==> src/rtl/vend_txn_controller.sv <==
// ----------------------------------------------------------------------------
// vend_txn_controller
//
// Transaction controller for the vending machine. Two coin slots share one
// credit accumulator through round-robin arbitration and a req/ack handshake.
// Once the credit reaches the price, the product is released and any excess is
// returned as 5-unit change pulses. Cancel or an inactivity timeout in COLLECT
// refunds the whole credit as change pulses.
//
// Ports:
//   clk           system clock, rising edge
//   rst           synchronous, active-high reset
//   coin_req[1:0] per-slot request, held with coin_type stable until acked
//   coin_type[1:0] per-slot coin value: 0 = 5 units (1 credit), 1 = 10 units
//   cancel        level request to refund the current credit
//   coin_ack[1:0] registered one-hot, one-cycle acceptance pulse per slot
//   dispense      one-cycle product release pulse
//   change_pulse  one-cycle pulse per 5 units returned
//   busy          high while dispensing or returning change
//   credit        accumulated credit in 5-unit units
//
// Handshake: a slot's request is accepted at the edge where coin_ack[n] rises;
// the credit increment is visible in the same cycle as the ack. The requester
// drops or changes its request at the edge after it sees the ack. No grant is
// made while coin_ack is high, so a request still held during the ack cycle is
// never accepted twice.
//
// Output pulses (coin_ack, dispense, change_pulse) are registered at the edge
// that applies their credit effect, so each pulse appears together with the
// updated credit value.
// ----------------------------------------------------------------------------
module vend_txn_controller #(
    parameter int PRICE_U  = 3,
    parameter int TIMEOUT  = 16,
    parameter int CREDIT_W = 4
) (
    input  logic                clk,
    input  logic                rst,
    input  logic [1:0]          coin_req,
    input  logic [1:0]          coin_type,
    input  logic                cancel,
    output logic [1:0]          coin_ack,
    output logic                dispense,
    output logic                change_pulse,
    output logic                busy,
    output logic [CREDIT_W-1:0] credit
);

    localparam logic [1:0] S_IDLE     = 2'd0;
    localparam logic [1:0] S_COLLECT  = 2'd1;
    localparam logic [1:0] S_DISPENSE = 2'd2;
    localparam logic [1:0] S_CHANGE   = 2'd3;

    localparam int                  TW      = $clog2(TIMEOUT + 1);
    localparam logic [CREDIT_W-1:0] PRICE_C = CREDIT_W'(PRICE_U);
    localparam logic [CREDIT_W-1:0] ONE_C   = CREDIT_W'(1);
    localparam logic [CREDIT_W-1:0] TWO_C   = CREDIT_W'(2);
    localparam logic [TW-1:0]       T_LAST  = TW'(TIMEOUT - 1);
    localparam logic [TW-1:0]       T_ONE   = TW'(1);

    logic [1:0]          state;
    logic [1:0]          state_nxt;
    logic                last_slot;     // slot granted most recently
    logic [TW-1:0]       tcnt;
    logic [TW-1:0]       tcnt_nxt;
    logic [CREDIT_W-1:0] credit_nxt;
    logic [CREDIT_W-1:0] credit_add;
    logic [CREDIT_W-1:0] coin_val;
    logic [1:0]          gnt;
    logic                can_grant;
    logic                dispense_nxt;
    logic                change_nxt;

    // Arbitration: a held request is ignored during its own ack cycle, and
    // cancel suppresses grants so a refund never races a new coin.
    always_comb begin
        can_grant = ((state == S_IDLE) || (state == S_COLLECT)) &&
                    !cancel && (coin_ack == 2'b00);
        gnt = 2'b00;
        if (can_grant) begin
            case (coin_req)
                2'b01:   gnt = 2'b01;
                2'b10:   gnt = 2'b10;
                2'b11:   gnt = last_slot ? 2'b01 : 2'b10;
                default: gnt = 2'b00;
            endcase
        end
        coin_val = '0;
        if (gnt[0]) begin
            coin_val = coin_type[0] ? TWO_C : ONE_C;
        end else if (gnt[1]) begin
            coin_val = coin_type[1] ? TWO_C : ONE_C;
        end
        credit_add = credit + coin_val;
    end

    always_comb begin
        state_nxt    = state;
        credit_nxt   = credit;
        tcnt_nxt     = tcnt;
        dispense_nxt = 1'b0;
        change_nxt   = 1'b0;
        case (state)
            S_IDLE: begin
                tcnt_nxt = '0;
                if (gnt != 2'b00) begin
                    credit_nxt = credit_add;
                    state_nxt  = (credit_add >= PRICE_C) ? S_DISPENSE : S_COLLECT;
                end
            end
            S_COLLECT: begin
                if (cancel) begin
                    state_nxt = S_CHANGE;
                    tcnt_nxt  = '0;
                end else if (gnt != 2'b00) begin
                    credit_nxt = credit_add;
                    tcnt_nxt   = '0;
                    if (credit_add >= PRICE_C) begin
                        state_nxt = S_DISPENSE;
                    end
                end else if (tcnt == T_LAST) begin
                    state_nxt = S_CHANGE;
                    tcnt_nxt  = '0;
                end else begin
                    tcnt_nxt = tcnt + T_ONE;
                end
            end
            S_DISPENSE: begin
                dispense_nxt = 1'b1;
                credit_nxt   = credit - PRICE_C;
                state_nxt    = (credit == PRICE_C) ? S_IDLE : S_CHANGE;
            end
            S_CHANGE: begin
                // Credit is always non-zero on entry; the zero guard only keeps
                // the counter from wrapping if that ever fails to hold.
                change_nxt = (credit != '0);
                credit_nxt = (credit != '0) ? (credit - ONE_C) : '0;
                if (credit <= ONE_C) begin
                    state_nxt = S_IDLE;
                end
            end
            default: begin
                state_nxt = S_IDLE;
            end
        endcase
    end

    always_ff @(posedge clk) begin
        if (rst) begin
            state        <= S_IDLE;
            credit       <= '0;
            tcnt         <= '0;
            last_slot    <= 1'b1;   // makes slot 0 the first winner
            coin_ack     <= 2'b00;
            dispense     <= 1'b0;
            change_pulse <= 1'b0;
            busy         <= 1'b0;
        end else begin
            state        <= state_nxt;
            credit       <= credit_nxt;
            tcnt         <= tcnt_nxt;
            coin_ack     <= gnt;
            dispense     <= dispense_nxt;
            change_pulse <= change_nxt;
            busy         <= (state_nxt == S_DISPENSE) || (state_nxt == S_CHANGE);
            if (gnt != 2'b00) begin
                last_slot <= gnt[1];
            end
        end
    end

endmodule

==> config.mk <==
export PLATFORM = ihp-sg13g2
export DESIGN_NAME = vend_txn_controller
export DESIGN_NICKNAME = d
export VERILOG_FILES = /design/src/rtl/vend_txn_controller.sv
export SDC_FILE = /design/constraint.sdc
export NUM_CORES = 1
export LEC_CHECK = 0
export BUFFER_PORTS_ARGS = -buffer_cell sg13g2_buf_4
export CORE_AREA = 22 22 85 88
export DETAILED_ROUTE_END_ITERATION = 12
export DIE_AREA = 0 0 107 110
export GPL_TIMING_DRIVEN = 0
export PLACE_DENSITY = 0.7
export SLEW_MARGIN = 10
export SYNTH_ARGS = -nofsm -noshare
export SYNTH_HDL_FRONTEND = slang
export SYNTH_SLANG_ARGS = --single-unit
==> constraint.sdc <==
create_clock -name clk -period 2 [get_ports clk]
set_input_delay 0.5 -clock clk [delete_from_list [all_inputs] [get_ports clk]]
set_output_delay 0.5 -clock clk [all_outputs]
set_load 0.01 [all_outputs]
# After elaboration in Yosys (flattened, before gate mapping)
# Cells that the tools add are included.
[classes] addsub=4 reduce_logical=11 order_cmp=2 n_mul=0 n_shift=0 bitwise_logic=1 eq_ne=11 mux=25 div=0
[ops] cell="two-way mux 2 bit" n=14
[ops] cell="one-hot mux 4 bit (4 select lines)" n=1
[ops] cell="two-way mux 5 bit" n=3
[ops] cell="equality test 2 bit (second input constant)" n=6
[ops] cell="two-way mux 4 bit" n=3
[ops] cell="one-hot mux 5 bit (2 select lines)" n=1
[ops] cell="one-hot mux 2 bit (4 select lines)" n=1
[ops] cell="one-hot mux 2 bit (3 select lines)" n=1
[ops] cell="adder 5 x 1 -> 5 bit (second input constant)" n=1
[ops] cell="equality test 5 x 4 -> 1 bit (second input constant)" n=1
[ops] cell="adder 4 bit" n=1
[ops] cell="equality test 2 x 1 -> 1 bit (second input constant)" n=2
[ops] cell="equality test 4 x 2 -> 1 bit (second input constant)" n=1
[ops] cell="greater-or-equal comparator 4 x 2 -> 1 bit (second input constant)" n=1
[ops] cell="less-or-equal comparator 4 x 1 -> 1 bit (second input constant)" n=1
[ops] cell="zero test 2 bit" n=2
[ops] cell="nonzero test 2 bit" n=2
[ops] cell="nonzero test 4 bit" n=1
[ops] cell="subtractor 4 x 1 -> 4 bit (second input constant)" n=1
[ops] cell="subtractor 4 x 2 -> 4 bit (second input constant)" n=1
[ops] cell="logical AND 1 bit" n=2
[ops] cell="logical OR 1 bit" n=2
[ops] cell="inequality test 2 bit (second input constant)" n=1
[ops] cell="OR reduction 2 bit" n=1
[ops] cell="other kinds (3)" n=3
[word_totals] n_memories=0 latch_bits=0 ff_bits=17 mem_bits_rw=0 wordCells=62 inputBits=7 romBits=0 out_inout_bits=9

# Depth between registers and ports, before layout
[depth] ltp_word=15 depth_mapped=7 depth_no_buf=6

# Worst setup path before layout
# OpenSTA, ideal clock, no wires.
[synth_timing] path_kind="input port to flip-flop" from="input port cancel" to="register state[0]" path_buffers=0 setup_time_ns=0.119 stages=6 t_arrival_ns=1.302 setup_slack_ns=0.580 path_cell_list="nor4_2 -> o21ai_1 -> or4_1 -> mux2_1 -> a21o_1 -> a21o_1"
[synth_via] elab_chain_len=12 elab_cells_between_ends=15
[synth_rtl] element="start, declared" line="41" rtl="input logic cancel,"
[synth_rtl] element="zero test 1 bit" line="78" rtl="!cancel && (coin_ack == 2'b00);"
[synth_rtl] element="logical AND 1 bit" line="77" rtl="can_grant = ((state == S_IDLE) || (state == S_COLLECT)) &&"
[synth_rtl] element="logical AND 1 bit" line="78"
[synth_rtl] element="two-way mux 2 bit" line="80" rtl="if (can_grant) begin"
[synth_rtl] element="two-way mux 2 bit" line="91" rtl="end else if (gnt[1]) begin"
[synth_rtl] element="two-way mux 2 bit" line="89" rtl="if (gnt[0]) begin"
[synth_rtl] element="adder 4 bit" line="94" rtl="credit_add = credit + coin_val;"
[synth_rtl] element="greater-or-equal comparator 4 x 2 -> 1 bit" line="108, 118"
[synth_rtl] element="two-way mux 2 bit" line="118" rtl="if (credit_add >= PRICE_C) begin"
[synth_rtl] element="two-way mux 2 bit" line="115" rtl="end else if (gnt != 2'b00) begin"
[synth_rtl] element="two-way mux 2 bit" line="112" rtl="if (cancel) begin"
[synth_rtl] element="one-hot mux 2 bit (4 select lines) *" line="103" rtl="case (state)"
[synth_rtl] element="end signal, assigned" line="159" rtl="state <= state_nxt;"
[synth_rtl] element="end, declared" line="61" rtl="logic [1:0] state;"
# Mark *: on every way between the ends. The rest lies on a longest branch, timed or not.
# A chain may end at the register's enable or synchronous reset.

# Final worst setup path
# Ends and elaborated chain as after synthesis.

==> metrics.md <==
| Metric | Value |
|---|---|
| Rel. slew slack | `87.3%` |
| Distinct cells, synth | `28` |
| Leak | `121 nW` |
| Post-DRT Antenna Nets | `0` |
| Simple-gate area share of the yosys netlist | `29.1%` |
| Final Hold Viols | `0` |
| Seq/Total Area, Yosys | `42.7%` |
| Die ar. | `0.0118 mm²` |
| Post_cts resized | `0` |
| Predominant post-synthesis flop cell | `dfrbpq_1` |
| RSZ-0062 raised after global routing | `no` |
| First-pass DRT Iterations | `4` |
| First-pass GRT wire length | `5.62 mm` |
| Seq pwr share | `50.8%` |
| Sw Pwr | `0.338 mW` |
| IO Pins | `16` |
| Maximum vdd drop | `2.44 mV` |
| Vias per cell | `5.99` |
| CP Max Fanout | `7` |
| Tot GR Track Use | `4.36%` |
| Ratio of cells with drive above 1 in the final layout | `13.2%` |
| Crit path time final | `1.46 ns` |
| R2r startpoint | `credit[0]$_SDFFE_PP0P_` |
| Crit path DAT | `1.53 ns` |
| Mux contribution to synthesized area | `0.989%` |
| Compound-Gate Fraction of Synth Area | `18.3%` |
| Worst EP required | `2.07 ns` |
| GRT overflow | `0` |
| DRC | `0` |
| Clock buffer depth | `2` |
| Slew Viols, Final | `0` |
| Clk_skew | `0.00433 ns` |
| CTS Buf Count | `5` |
| Hold path depth | `2` |
| Synth top area cells | `dfrbpq_1, o21ai_1, nor2_1` |
| Htree depth | `2` |
| DP Wirelength | `2.67 mm` |
| Outcome | `complete, no violations` |
| Pin count of the biggest net entering global routing | `9` |
| Gate Count Post-Synth | `128` |
| Clock transition at path regs | `0.05 ns` |
| HP Class | `register to register` |
| Non-Filler Instances | `167` |
| R2R depth | `8` |
| Die Width | `107 µm` |
| Post-Route WL | `3.44 mm` |
| CP cell instances | `buf_4 -> nor4_2 -> o21ai_1 -> or4_1 -> mux2_1 -> a21o_1 -> a21o_1` |
| Row count | `17` |
| Commonest non-fill, non-tap cells in the layout | `nor2_1, dfrbpq_1, tiehi` |
| Initial antenna violation count | `0` |
| Post-synth top area cell | `dfrbpq_1` |
| FF+latch count, synth | `16` |
| Die Y | `110 µm` |
| Synthesized cell area | `0.00183 mm²` |
| 1st-iter DRT viols | `63` |
| Initial Util | `45.4%` |
| Most common cell after layout, fill and taps aside | `nor2_1` |
| Tapcell count | `0` |
| Crit Path Class | `input pin to register` |
| Max-fanout violation count | `0` |
| Core area | `0.00404 mm²` |
| Maximum Capacitance Violations | `0` |
| CTS Hold Bufs | `0` |
| Share of the synthesized area in the top cell type | `42.7%` |
| Worst Tran Pin Value | `0.318 ns` |
| Critical path's slowest cell | `nor4_2` |
| Insertion delay to the later sink of the worst-skew pair | `0.18 ns` |
| Worst Setup End Kind | `register` |
| Setup TNS | `0 ns` |
| Hold Path End | `tcnt[4]$_SDFFE_PP0P_` |
| Net Sw Frac | `31.2%` |
| Vias in the first global route | `980` |
| TritonCTS clock tree | `built` |
| Post-CTS Setup Inserts | `0` |
| Reg2reg end | `state[0]$_SDFF_PP0_` |
| Worst Setup Start Kind | `input pin` |
| WL/cell | `20.6 µm` |
| Clock sinks | `16` |
| Ys Warns | `1` |
| R2r setup slk | `0.60 ns` |
| Mapped Avg Cell Area | `14.3 µm²` |
| Crit share post-route | `73.2%` |
| Internal power | `0.744 mW` |
| Most used cell, CP | `a21o_1` |
| Inst Count DP | `162` |
| Fmax achieved | `683 MHz` |
| Hold Crit Start | `tcnt[4]$_SDFFE_PP0P_` |
| Hold slack final | `0.304 ns` |
| Final setup fails | `0` |
| Area grow syn2layout | `21.9%` |
| Via count | `1000` |
| CP peak stage delay | `0.25 ns` |
| Nets | `176` |
| Xor and xnor fraction of the mapped netlist area | `4.75%` |
| I/O Buffers | `15` |
| Largest family of logic cells by synthesized area | `simple AND/OR/NAND/NOR gates` |
| Gpl congestion | `0.494` |
| Pwr Density | `484 mW/mm²` |
| Combinational fraction of design power | `38.3%` |
| ANT cells | `0` |
| Clock power frac | `10.8%` |
| Root Driver | `buf_2` |
==> state kept, by name (all words and copies together) (netlist names) <==
name / cells
change_pulse: 1
coin_ack: 2
credit: 4
dispense: 1
last_slot: 1
state: 2
tcnt: 5
==> cell usage after synthesis (3+ instances only) <==
| library cell | count |
|---|---|
| nor2_1 | 17 |
| dfrbpq_1 | 16 |
| o21ai_1 | 15 |
| a21oi_1 | 11 |
| nand2_1 | 11 |
| inv_1 | 7 |
| a21o_1 | 5 |
| and2_1 | 5 |
| nor2b_1 | 4 |
| nor3_1 | 4 |
| xnor2_1 | 4 |
| buf_1 | 3 |
| or2_1 | 3 |
==> power by group through the flow <==
stage                     Clock [mW]  Combinational [mW]  Sequential [mW]
after floorplan                    0               0.264            0.558
after global placement             0               0.387            0.556
after detailed placement           0               0.408            0.557
after CTS                      0.125               0.414            0.551
after global routing           0.135               0.465            0.557
final                          0.117               0.415            0.550
==> metrics by stage <==
step	area [µm²]	utilization, %	worst slack (ns)	power [mW]
after detailed placement	2190	54.2	0.375	0.965
final	2240	55.3	0.536	1.08
after global placement	2160	53.5	0.365	0.943
after global routing	2240	55.3	0.505	1.16
after CTS	2240	55.3	0.576	1.09
after floorplan	1940	-	0.580	0.822
==> worst max-delay path, delay by kind of cell <==
| kind | cells | cell delay (ns) |
|---|---|---|
| muxes | 1 | 0.16 |
| buffers and inverters | 1 | 0.07 |
| AOI/OAI and AO/OA | 3 | 0.31 |
| and+or+nand+nor | 2 | 0.49 |
==> area by class of cell <==
cell class	count	area [µm²]
Fill cell	244	1810
Multi-Input combinational cell	100	974
Buffer	4	30.8
Tie cell	16	116
Inverter	7	38.1
Sequential cell	16	784
Timing Repair Buffer	19	247
Clock buffer	5	45.4
==> routing by layer <==
metal	track usage [%]	wire length (µm)
Metal2	11.3	1830
Metal3	6.56	1460
Metal4	0.123	145
Metal5	0	3
==> how the worst max path moves through the flow <==
stage | to | depth (start not counted) | start
global route | state[0]$_SDFF_PP0_ | 8 | credit[0]$_SDFFE_PP0P_
detailed placement | state[0]$_SDFF_PP0_ | 7 | cancel
global placement | state[0]$_SDFF_PP0_ | 7 | cancel
floorplan | state[0]$_SDFF_PP0_ | 6 | cancel
finish | state[0]$_SDFF_PP0_ | 7 | cancel
CTS | state[0]$_SDFF_PP0_ | 7 | cancel
==> cell families after synthesis <==
| logic type | count (synthesis) |
|---|---|
| xor gates and xnor gates | 6 |
| DFF | 16 |
| AOI/OAI and AO/OA | 34 |
| other | 1 |
| muxes | 1 |
| and+or+nand+nor | 59 |
| buffers and inverters | 11 |
Power figures use the tool's default switching activity.
